--- src/rtl/pio_multi_pwm_driver.sv ---
// Loads a PIO program and configuration image, then feeds duty values to per-SM TX FIFOs.
// Registered outputs, one operation per cycle; duty_ready is high only in RUN, pushes wait on full.
module pio_multi_pwm_driver #(
  parameter int PROG_LEN = 32,
  parameter int CONF_LEN = 11,
  parameter int NUM_SM   = 4,
  parameter int VAL_W    = 8
) (
  input  logic             clk,
  input  logic             n_reset,
  input  logic             start,
  output logic [4:0]       prog_addr,
  input  logic [15:0]      prog_data,
  output logic [4:0]       conf_addr,
  input  logic [37:0]      conf_data,
  input  logic             duty_valid,
  output logic             duty_ready,
  input  logic [1:0]       duty_ch,
  input  logic [VAL_W-1:0] duty_val,
  input  logic [3:0]       full,
  output logic [3:0]       action,
  output logic [31:0]      din,
  output logic [4:0]       index,
  output logic [1:0]       mindex,
  output logic             running,
  output logic             overwrite
);

  typedef enum logic [1:0] {
    IDLE = 2'd0,
    LOAD = 2'd1,
    CONF = 2'd2,
    RUN  = 2'd3
  } state_t;

  localparam logic [4:0] PROG_LAST = 5'(PROG_LEN - 1);
  localparam logic [4:0] CONF_LAST = 5'(CONF_LEN - 1);
  localparam logic [3:0] ACT_NOP   = 4'd0;
  localparam logic [3:0] ACT_INSTR = 4'd1;
  localparam logic [3:0] ACT_PUSH  = 4'd4;

  state_t           state, state_nxt;
  logic [4:0]       cnt, cnt_nxt;

  logic [3:0]       pending;
  logic [VAL_W-1:0] hold [4];
  logic [1:0]       ptr;
  logic             last_vld;
  logic [1:0]       last_ch;

  logic             push_vld;
  logic [1:0]       push_ch;
  logic             wr_acc;

  function automatic logic [1:0] rr_ch(input logic [1:0] base, input int offs);
    return 2'((int'(base) + offs) % NUM_SM);
  endfunction

  always_ff @(posedge clk or negedge n_reset) begin
    if (!n_reset) begin
      state <= IDLE;
      cnt   <= '0;
    end else begin
      state <= state_nxt;
      cnt   <= cnt_nxt;
    end
  end

  always_comb begin
    state_nxt = state;
    cnt_nxt   = cnt;
    if (start) begin
      state_nxt = LOAD;
      cnt_nxt   = '0;
    end else begin
      case (state)
        LOAD: begin
          if (cnt == PROG_LAST) begin
            state_nxt = CONF;
            cnt_nxt   = '0;
          end else begin
            cnt_nxt = cnt + 5'd1;
          end
        end
        CONF: begin
          if (cnt == CONF_LAST) begin
            state_nxt = RUN;
            cnt_nxt   = '0;
          end else begin
            cnt_nxt = cnt + 5'd1;
          end
        end
        default: ;
      endcase
    end
  end

  // Round-robin from ptr; the channel pushed last cycle is skipped because its full flag lags by one.
  always_comb begin
    push_vld = 1'b0;
    push_ch  = '0;
    for (int i = 0; i < NUM_SM; i++) begin
      if (!push_vld && pending[rr_ch(ptr, i)] && !full[rr_ch(ptr, i)] &&
          !(last_vld && last_ch == rr_ch(ptr, i))) begin
        push_vld = 1'b1;
        push_ch  = rr_ch(ptr, i);
      end
    end
    if (state != RUN || start) push_vld = 1'b0;
  end

  assign wr_acc = duty_valid && duty_ready && (state == RUN) && !start &&
                  (int'(duty_ch) < NUM_SM);

  always_ff @(posedge clk or negedge n_reset) begin
    if (!n_reset) begin
      prog_addr  <= '0;
      conf_addr  <= '0;
      action     <= ACT_NOP;
      din        <= '0;
      index      <= '0;
      mindex     <= '0;
      running    <= 1'b0;
      duty_ready <= 1'b0;
      overwrite  <= 1'b0;
      pending    <= '0;
      ptr        <= '0;
      last_vld   <= 1'b0;
      last_ch    <= '0;
      for (int i = 0; i < 4; i++) hold[i] <= '0;
    end else begin
      action     <= ACT_NOP;
      overwrite  <= 1'b0;
      prog_addr  <= (state_nxt == LOAD) ? cnt_nxt : 5'd0;
      conf_addr  <= (state_nxt == CONF) ? cnt_nxt : 5'd0;
      running    <= (state_nxt == RUN);
      duty_ready <= (state_nxt == RUN);
      if (start) begin
        pending  <= '0;
        ptr      <= '0;
        last_vld <= 1'b0;
      end else begin
        case (state)
          LOAD: begin
            action <= ACT_INSTR;
            din    <= {16'b0, prog_data};
            index  <= cnt;
            mindex <= '0;
          end
          CONF: begin
            action <= conf_data[35:32];
            din    <= conf_data[31:0];
            index  <= '0;
            mindex <= conf_data[37:36];
          end
          RUN: begin
            last_vld <= push_vld;
            last_ch  <= push_ch;
            if (push_vld) begin
              action           <= ACT_PUSH;
              din              <= 32'(hold[push_ch]);
              index            <= '0;
              mindex           <= push_ch;
              pending[push_ch] <= 1'b0;
              ptr              <= rr_ch(push_ch, 1);
            end
            // A write landing on the channel being pushed re-arms pending and is not an overwrite.
            if (wr_acc) begin
              hold[duty_ch]    <= duty_val;
              pending[duty_ch] <= 1'b1;
              overwrite        <= pending[duty_ch] && !(push_vld && push_ch == duty_ch);
            end
          end
          default: ;
        endcase
      end
    end
  end

endmodule

--- config.mk ---
export PLATFORM = asap7
export DESIGN_NAME = pio_multi_pwm_driver
export DESIGN_NICKNAME = d
export VERILOG_FILES = /design/src/rtl/pio_multi_pwm_driver.sv
export SDC_FILE = /design/constraint.sdc
export NUM_CORES = 1
export LEC_CHECK = 0
export ABC_AREA = 1
export BUFFER_PORTS_ARGS = -buffer_cell BUFx2_ASAP7_75t_R
export CELL_PAD_IN_SITES_DETAIL_PLACEMENT = 0
export CELL_PAD_IN_SITES_GLOBAL_PLACEMENT = 1
export CORE_ASPECT_RATIO = 1.25
export CORE_MARGIN = 1
export CORE_UTILIZATION = 45
export CORNER = WC
export DETAILED_ROUTE_END_ITERATION = 12
export GPL_ROUTABILITY_DRIVEN = 0
export GPL_TIMING_DRIVEN = 0
export PLACE_DENSITY = 0.83
export SETUP_SLACK_MARGIN = 10.0
export SYNTH_ARGS = -nofsm -noshare
export SYNTH_HDL_FRONTEND = slang
export SYNTH_SLANG_ARGS = --single-unit
--- constraint.sdc ---
# times in ps, capacitances in fF
create_clock -name clk -period 670 [get_ports clk]
set_input_delay 0 -clock clk [delete_from_list [all_inputs] [get_ports clk]]
set_output_delay 0 -clock clk [all_outputs]
set_load 1 [all_outputs]
==> results of run 1 <==
==> layout by cell type (no fill, tap or decap), drive strengths merged <==
master and n:
AND2 16, AND3 37, AND5 1, AO21 77, AO22 8, AO32 1
AOI21 41, AOI211 1, AOI22 2, AOI221 8, BUF 343, CKINVDC 3
DFFASRHQN 103, INV 139, NAND2 29, NAND3 17, NOR2 71, NOR3 3
OA21 8, OA211 1, OA22 1, OAI21 32, OAI22 3, OR2 1
OR3 9, TIEHI 103, XNOR2 2, XOR2 6
==> power groups by stage <==
stage | Clock [W] | Combinational [W] | Sequential, W
floorplan | 0 | 0.0000178 | 0.0000940
global placement | 0 | 0.0000315 | 0.0000945
detailed placement | 0 | 0.0000331 | 0.0000944
CTS | 0.0000778 | 0.0000449 | 0.0000915
global route | 0.0000822 | 0.0000483 | 0.0000917
finish | 0.0000775 | 0.0000460 | 0.0000915
==> synthesized netlist by cell type (all sizes together) (2+ instances only) <==
cell,count,area share [%]
XOR2,6,1.1
NOR3,3,0.69
OAI22,3,0.49
AND2,16,1.6
NAND3,17,3.1
AOI21,41,5.4
NAND2,29,3.0
OAI21,32,4.2
NOR2,71,7.3
AOI22,2,0.33
OR3,9,0.89
AO22,8,1.2
INV,136,6.9
AOI221,8,1.8
XNOR2,2,0.36
AO21,77,7.9
DFFASRHQN,103,44
AND3,37,3.6
OA21,8,0.92
BUF,40,4.4
==> per-layer routing <==
metal  global-route usage, %  up-vias
M1                         -     2786
M2                      20.8     3989
M3                      22.7      433
M4                      3.06       89
M5                      3.71        0
M6                         0        0
M7                         0        -
==> kinds of logic after synthesis <==
kind of cell / Yosys count / share of synthesized area (%)
xor+xnor: 8 / 1.45
flops: 103 / 44.0
buf+inv: 176 / 11.2
simple gates: 184 / 20.4
other cells: 1 / 0.0493
compound gates: 183 / 22.9
==> how the worst min path moves through the flow <==
| stage | from | end | slack [ps] |
|---|---|---|---|
| 6_report | n_reset | hold[7] | 3 |
| 4_1_cts | prog_data[0] | din[0] | 0.8 |
| 3_3_place_gp | conf_data[33] | action[1] | 29 |
| 3_5_place_dp | n_reset | hold[7] | 20 |
| 5_1_grt | duty_val[2] | hold[10] | 0.7 |
| 2_1_floorplan | n_reset | action[0] | -28 |
==> area by class of cell <==
type                            count  area [um2]  area share [%]
Tie cell                          103        4.51            3.73
Clock buffer                       10       0.991           0.821
Tap cell                          114        3.32            2.75
Timing Repair Buffer              293        22.0            18.2
Inverter                          136        6.09            5.05
Multi-Input combinational cell    375        39.6            32.8
Clock inverter                      6        1.24            1.03
Sequential cell                   103        39.0            32.3
Buffer                             40        3.92            3.25
==> per-stage QoR <==
step / hold WS [ps] / utilization, %
floorplan: -28.2 / -
global placement: 29.5 / 54.8
detailed placement: 19.5 / 55.2
CTS: 0.781 / 62.4
global route: 0.666 / 62.6
finish: 2.82 / 62.6
==> worst reg2reg max path, delay by kind of cell, from the launching register on <==
family / cells / stage delay, ps
xor gates and xnor gates: 1 / 68
DFF: 1 / 110
and+or+nand+nor: 6 / 186
buffers and inverters: 4 / 144
AOI/OAI and AO/OA: 4 / 114
==> registers in the layout (all words and copies together), names as in the netlist, 4 cells and up <==
name and cells:
action 4, cnt 5, conf_addr 5, pending 4, index 5, prog_addr 5
hold 32, din 32
==> timing repair <==
| item | 4_1_cts | 5_1_grt |
|---|---|---|
| hold buffers | 160 | 2 |
| hold endpoints to repair | 138 | 2 |
| resized for setup | 0 | 2 |
| setup buffers | 0 | 3 |
| setup endpoints to repair | 0 | 10 |
==> run metrics, run 1 <==
drt first-iter violations 165; total power 0.000215 W; Worst path max stage delay 110 ps; crit start category flip-flop; pre-CTS WS 42.3 ps; Mapped Area 88.7 um2; Pre-Repair DR Iteration Count 4; WL M2 719 um; vias post-DR 7297; Core Area 193 um2; Max VDD drop 0.000912 V; H-Tree Depth 3; filler cell count 1008; largest net degree at the start of global routing 47; CP cell instances BUFx6f -> XOR2x2 -> AOI21x1 -> NOR2x1 -> NOR2x2 -> NOR2x2 -> NAND2x1 -> OAI21x1 -> BUFx6f -> INVx5 -> NOR2x2 -> NOR2x1 -> AO21x1 -> AOI21x1 -> BUFx2; Slowest cell on crit path DFFASRHQNx1; setup TNS 0 ps; leakage 1350 nW; # Max-Cap Violations 0; design area 121 um2; Synth cell types 37; Comb pwr share 21.4%; clock sinks 103; clk_skew 8.96 ps; CP endpoint pending[0]; FP Rows 57; Avg Cell Area, Syn 0.135 um2; Critical Path RT 747 ps; DRC viols 0; routed wl M4 199 um; # IOs 128; drt via density 6.18; # setup viols final 0; ratio of cells with drive above 1 in the final layout 38.8%; Slew headroom 34.0%; crit path buf inv count 4; Die Height 17.7 um; PD cells 1780 nW/um2; CP delay by family, top simple AND/OR/NAND/NOR gates; Routed WL 2150 um; Synth async-reset ratio 100%; chip width 14.6 um; Fin. Hold Viols 0; initial core utilization 46.0%; Total Routing Usage GR 10.3%; Switching Share 35.2%; Area Growth Syn to Fin 36.2%; fmax 1.56 GHz; Min Clock Period, post-route 642 ps; antenna viol nets, final 0; nets 1133; FF-to-FF setup slack 28 ps; Setup Crit Path Kind flip-flop to flip-flop; TritonCTS Buffers 9; worst min path class primary input to asynchronous set/reset pin; Clk pwr share 36.1%; R2R Path End pending[0]; Syn Inst Count 655; gr ovfl total 0; Max Root-Sink Buffers 2; Port Buffer Count 126; dpl hpwl 1550 um; Crit path depth 15; WL M3 1130 um; first-pass GRT wire length 3460 um; Final Max Slew Viols 0; sequential area share after synthesis 44.0%; Sequential Power Share 42.5%; CTS tree done; WP data arrival 719 ps; Worst-path clk slew 49 ps; Yosys warning total 1; CP endpoint kind flip-flop; top routing layer in use M5; Internal 0.000138 W; flops & latches, synth 103; Finished Layout Cells 1180; commonest register cell after synthesis DFFASRHQNx1; fin crit share 95.8%; worst skew pair latency 101 ps; Sw Pwr 0.0000758 W; crit-path max FO 10; Crit Reg-Reg Startpoint ptr[1]; RSZ-0062 raised after global routing false; CTS root buf BUFx4; Placed Cells 999; Die ar. 258 um2; status complete, no violations; post-DR wirelength/cell 1.82 um; Slew @ Worst Pin 211 ps; DP Area 106 um2; crit path launch ptr[1]; vias in the first global route 7248; fin worst setup slack 28.3 ps; n_diodes 0; CP most frequent cell NOR2x2; R2R cell count 15
(Power assumes the default switching activity.)
==> inputs of run 2 (changes only) <==
Settings changed: CAP_MARGIN from default to 15, CORE_ASPECT_RATIO 1.25 to 0.9.
==> run 2 against run 1 <==
  * Cell area is 1.9% lower
  * Sequential share of layout area is 0.62 points higher
  * Hold slack better by 0.79 ps
  * Core utilization is 1.9 points lower
  * Combinational power is 5.0% lower
  * Worst setup slack better by 9.4 ps
  * Sequential power hardly changed
  * Die area hardly changed
  * Highest routed layer unchanged
  * Clock power is 3.1% lower
==> run metrics, run 2 (synthesis results as in run 1) <==
dpl hpwl 1480 um (was 1550 um); most common cell after layout, fill and taps aside BUFx2 (unchanged); first-pass GRT wire length 3260 um (was 3460 um); largest net degree at the start of global routing 49 (was 47); antenna viol nets, final 0 (unchanged); Worst-path clk slew 44 ps (was 49 ps); fin crit share 94.4% (was 95.8%); leakage 1340 nW (was 1350 nW); Total Routing Usage GR 9.93% (was 10.3%); CTS tree done (unchanged); Core Area 195 um2 (was 193 um2); crit start category flip-flop (unchanged); Final Max Slew Viols 0 (unchanged); Max Root-Sink Buffers 2 (unchanged); crit path buf inv count 5 (was 4); Pre-Repair DR Iteration Count 2 (was 4); Fin. Hold Viols 0 (unchanged); nets 1118 (was 1133); filler cell count 1112 (was 1008); Die ar. 257 um2 (was 258 um2); Comb pwr share 20.8% (was 21.4%); CTS root buf BUFx4 (unchanged); Setup Crit Path Kind flip-flop to flip-flop (unchanged); Finished Layout Cells 1147 (was 1180); commonest non-fill, non-tap cells in the layout BUFx2, INVx1, DFFASRHQNx1, TIEHIx1, NOR2x1 (unchanged); Max VDD drop 0.000955 V (was 0.000912 V); Die Height 15.3 um (was 17.7 um); WHS 3.61 ps (was 2.82 ps); # Max-Cap Violations 0 (unchanged); chip width 16.8 um (was 14.6 um); Routed WL 2040 um (was 2150 um); Critical Path RT 738 ps (was 747 ps); clock sinks 103 (unchanged); CP delay by family, top simple AND/OR/NAND/NOR gates (unchanged); Min Clock Period, post-route 632 ps (was 642 ps); drt first-iter violations 105 (was 165); FP Rows 49 (was 57); FF-to-FF setup slack 38 ps (was 28 ps); CP most frequent cell NOR2x2 (unchanged); ratio of cells with drive above 1 in the final layout 37.8% (was 38.8%); Area Growth Syn to Fin 33.6% (was 36.2%); Sw Pwr 0.0000671 W (was 0.0000758 W); Placed Cells 983 (was 999); status complete, no violations (unchanged); Slowest cell on crit path DFFASRHQNx1 (unchanged); post-DR wirelength/cell 1.78 um (was 1.82 um); Sequential Power Share 43.5% (was 42.5%); WP data arrival 700 ps (was 719 ps); Internal 0.000142 W (was 0.000138 W); n_diodes 0 (unchanged); # IOs 128 (unchanged); vias post-DR 7068 (was 7297); # setup viols final 0 (unchanged); drt via density 6.16 (was 6.18); crit-path max FO 10 (unchanged); worst min path class primary input to flip-flop (was primary input to asynchronous set/reset pin); worst skew pair latency 98 ps (was 101 ps); CP endpoint kind flip-flop (unchanged); Slew @ Worst Pin 175 ps (was 211 ps); DRC viols 0 (unchanged); Worst path max stage delay 106 ps (was 110 ps); total power 0.000210 W (was 0.000215 W); clk_skew 8.77 ps (was 8.96 ps); Switching Share 31.9% (was 35.2%); setup TNS 0 ps (unchanged); vias in the first global route 6827 (was 7248); initial core utilization 45.5% (was 46.0%); PD cells 1770 nW/um2 (was 1780 nW/um2); gr ovfl total 0 (unchanged); post-CTS sizing 0 (unchanged); Clk pwr share 35.7% (was 36.1%); Regs by FF count din: 32 flops, hold: 32 flops (unchanged); Final Core Density 60.8% (was 62.6%); fmax 1.58 GHz (was 1.56 GHz); CP cell instances BUFx6f -> XOR2x2 -> AOI21x1 -> NOR2x1 -> NOR2x2 -> NOR2x2 -> NAND2x1 -> OAI21x1 -> BUFx6f -> INVx5 -> NOR2x2 -> INVx2 -> NOR2x1 -> AO21x1 -> AOI21x1 -> BUFx2 (was BUFx6f -> XOR2x2 -> AOI21x1 -> NOR2x1 -> NOR2x2 -> NOR2x2 -> NAND2x1 -> OAI21x1 -> BUFx6f -> INVx5 -> NOR2x2 -> NOR2x1 -> AO21x1 -> AOI21x1 -> BUFx2); Slew headroom 45.2% (was 34.0%); TritonCTS Buffers 9 (unchanged); RSZ-0062 raised after global routing false (unchanged); H-Tree Depth 3 (unchanged); Port Buffer Count 126 (unchanged)
==> run 2: cell count changes in the layout (fill, tap and decap cells not counted), sizes merged <==
cell     change
BUF         -13
INV          -1
CKINVDC      -3
==> run 2: layout make-up <==
class | count | area (um2) | area share, %
Clock inverter | 2 | 0.190 | 0.160
Clock buffer | 12 | 1.37 | 1.16
Tap cell | 98 | 2.86 | 2.41
Sequential cell | 103 | 39.0 | 32.9
Inverter | 136 | 6.09 | 5.14
Timing Repair Buffer | 278 | 20.9 | 17.7
Tie cell | 103 | 4.51 | 3.80
Buffer | 40 | 3.88 | 3.27
Multi-Input combinational cell | 375 | 39.6 | 33.5
==> run 2: through the flow <==
stage	setup slack (ps)	instance area, um2
5_1_grt	13.4	119
6_report	37.7	119
2_1_floorplan	92.6	93.2
4_1_cts	17.2	118
3_5_place_dp	46.5	106
3_3_place_gp	50.0	105
==> run 2: power by group through the flow <==
stage | Combinational, W | Clock [W] | Sequential, W
5_1_grt | 0.0000461 | 0.0000801 | 0.0000915
6_report | 0.0000437 | 0.0000751 | 0.0000913
4_1_cts | 0.0000432 | 0.0000761 | 0.0000914
3_3_place_gp | 0.0000316 | 0 | 0.0000943
3_5_place_dp | 0.0000329 | 0 | 0.0000943
2_1_floorplan | 0.0000178 | 0 | 0.0000940
==> run 2: tightest hold or removal path, stage by stage <==
cell	delay, ps
BUFx2	23
BUFx2	27
INVx1	28
NOR2x1	24
AO21x1	28
==> run 2: path summary, 6_finish.rpt <==
check	start	endpoint	cells after the start
min in group asynchronous	n_reset	din[13]	5
max in group asynchronous	n_reset	hold[8]	7
min reg2reg	index[0]	index[0]	1
max reg2reg	ptr[1]	pending[1]	16
max	ptr[1]	pending[1]	16
min	duty_val[7]	hold[7]	5
==> run 2: routing by layer <==
metal | global-route usage [%] | wire length [um]
M7 | 0 | 0
M6 | 0 | 0
M5 | 3.21 | 89
M4 | 2.65 | 154
M3 | 20.9 | 1030
M2 | 21.6 | 767
==> run 2: what timing repair did <==
action	in CTS	in global routing
setup buffers	0	4
endpoints found under the setup margin	0	17
hold endpoints to repair	136	2
hold buffers	144	2
==> inputs of run 3 (changes only) <==
Settings changed: PLACE_DENSITY 0.83 to 0.85.
==> run 3 against run 2 <==
  * Sequential cell count unchanged
  * Maximum frequency increased by 0.47%
  * Sequential power about the same
  * Non-clock buffer count increased by 23
  * Largest cell class unchanged
  * Highest routed layer unchanged
==> run metrics, run 3 (synthesis results as in run 1) <==
worst skew pair latency 98 ps (about the same); Fin. Hold Viols 0 (unchanged); crit-path max FO 10 (unchanged); total power 0.000214 W (was 0.000210 W); vias in the first global route 6889 (was 6827); commonest non-fill, non-tap cells in the layout BUFx2, INVx1, DFFASRHQNx1, TIEHIx1, NOR2x1 (unchanged); Final Max Slew Viols 0 (unchanged); drt first-iter violations 82 (was 105); Slew @ Worst Pin 167 ps (was 175 ps); H-Tree Depth 3 (unchanged); Clk pwr share 36.4% (was 35.7%); Core Area 195 um2 (unchanged); Setup Crit Path Kind flip-flop to flip-flop (unchanged); Internal 0.000144 W (was 0.000142 W); worst min path class primary input to flip-flop (unchanged); dpl hpwl 1490 um (was 1480 um); WHS 2.18 ps (was 3.61 ps); RSZ-0062 raised after global routing false (unchanged); chip width 16.8 um (unchanged); WL M2 787 um (was 767 um); Routed WL 2120 um (was 2040 um); # Max-Cap Violations 0 (unchanged); FP Rows 49 (unchanged); top routing layer in use M5 (unchanged); Slew headroom 47.8% (was 45.2%); Die Height 15.3 um (unchanged); fmax 1.59 GHz (was 1.58 GHz); setup TNS 0 ps (unchanged); filler cell count 1051 (was 1112); largest net degree at the start of global routing 47 (was 49); leakage 1380 nW (was 1340 nW); CTS tree done (unchanged); Min Clock Period, post-route 629 ps (was 632 ps); vias post-DR 7209 (was 7068); Sw Pwr 0.0000694 W (was 0.0000671 W); CTS root buf BUFx4 (unchanged); TritonCTS Buffers 9 (unchanged); Port Buffer Count 126 (unchanged); Pre-Repair DR Iteration Count 3 (was 2); Die ar. 257 um2 (unchanged); Max VDD drop 0.000868 V (was 0.000955 V); fin crit share 93.9% (was 94.4%); clock sinks 103 (unchanged); Worst-path clk slew 44 ps (about the same); Total Routing Usage GR 10.1% (was 9.93%); Switching Share 32.4% (was 31.9%); Sequential Power Share 42.7% (was 43.5%); antenna viol nets, final 0 (unchanged); PD cells 1780 nW/um2 (was 1770 nW/um2); CP endpoint kind flip-flop (unchanged); post-DR wirelength/cell 1.81 um (was 1.78 um); WL M3 1100 um (was 1030 um); crit start category flip-flop (unchanged); # IOs 128 (unchanged); n_diodes 0 (unchanged); first-pass GRT wire length 3320 um (was 3260 um); post-CTS sizing 0 (unchanged); gr ovfl total 0 (unchanged); drt via density 6.15 (was 6.16); clk_skew 7.77 ps (was 8.77 ps); ratio of cells with drive above 1 in the final layout 39.3% (was 37.8%); initial core utilization 45.5% (unchanged); Area Growth Syn to Fin 35.7% (was 33.6%); # setup viols final 0 (unchanged); Critical Path RT 739 ps (was 738 ps); Regs by FF count din: 32 flops, hold: 32 flops (unchanged); DRC viols 0 (unchanged); WP data arrival 699 ps (was 700 ps); status complete, no violations (unchanged); routed wl M4 162 um (was 154 um); most common cell after layout, fill and taps aside BUFx2 (unchanged); nets 1141 (was 1118); Comb pwr share 20.9% (was 20.8%); Max Root-Sink Buffers 2 (unchanged)
run 3: changes by cell type in the layout (fill, tap and decap cells not counted), sizes merged:
cell  before  now
BUF      330  353
INV      138  140
run 3: area by class of cell:
type / count / area (um2) / area share (%)
Buffer: 40 / 3.88 / 3.22
Clock buffer: 12 / 1.37 / 1.14
Clock inverter: 4 / 0.335 / 0.279
Inverter: 136 / 6.09 / 5.06
Multi-Input combinational cell: 375 / 39.6 / 32.9
Sequential cell: 103 / 39.0 / 32.4
Tap cell: 98 / 2.86 / 2.37
Tie cell: 103 / 4.51 / 3.74
Timing Repair Buffer: 301 / 22.7 / 18.8
run 3: worst paths after layout:
kind | startpoint | slack (ps) | cells past startpoint | to
worst max-delay path | ptr[1] | 41 | 15 | din[31]
worst min-delay path | start | 2 | 5 | pending[2]
worst max register to register | ptr[1] | 41 | 15 | din[31]
worst min register to register | index[0] | 81 | 1 | index[0]
max in group asynchronous | n_reset | 464 | 7 | cnt[0]
min in group asynchronous | n_reset | 11 | 5 | din[28]
run 3: metal layers:
metal  up-vias  global-route usage, %
M2        3945                   21.1
M3         368                   22.3
M1        2801                      -
M4          95                   2.94
M7           -                      0
M6           0                      0
M5           0                   2.74
run 3: power groups by stage:
stage	Clock, W	Combinational [W]	Sequential, W
final	0.0000781	0.0000448	0.0000914
after global routing	0.0000838	0.0000471	0.0000915
after CTS	0.0000794	0.0000435	0.0000914
after detailed placement	0	0.0000328	0.0000943
after global placement	0	0.0000315	0.0000943
after floorplan	0	0.0000178	0.0000940
run 3: metrics by stage:
| stage | std cells | setup WS, ps | cell area, um2 | util, % |
|---|---|---|---|---|
| floorplan | 757 | 92.6 | 93.2 | - |
| global placement | 981 | 53.0 | 105 | 53.9 |
| detailed placement | 983 | 51.0 | 106 | 54.4 |
| CTS | 1159 | 21.7 | 119 | 61.2 |
| global route | 1172 | 16.0 | 120 | 61.7 |
| finish | 1172 | 40.6 | 120 | 61.7 |
run 3: timing repair:
action	in CTS	in global routing
hold buffers	160	9
setup buffers	0	4
endpoints found under the setup margin	0	25
endpoints found under the hold margin	138	6
run 3: critical path, stage by stage, from the launching register on:
cell         delay, ps
DFFASRHQNx1        109
BUFx6f              46
XOR2x2              57
AOI21x1             33
NOR2x1              32
NOR2x2              29
NOR2x2              24
OAI21x1             28
NOR2x2              33
NAND2x2             30
NAND2x2             28
INVx4               21
BUFx6f              33
AND3x1              41
BUFx2               29
AO21x2              22
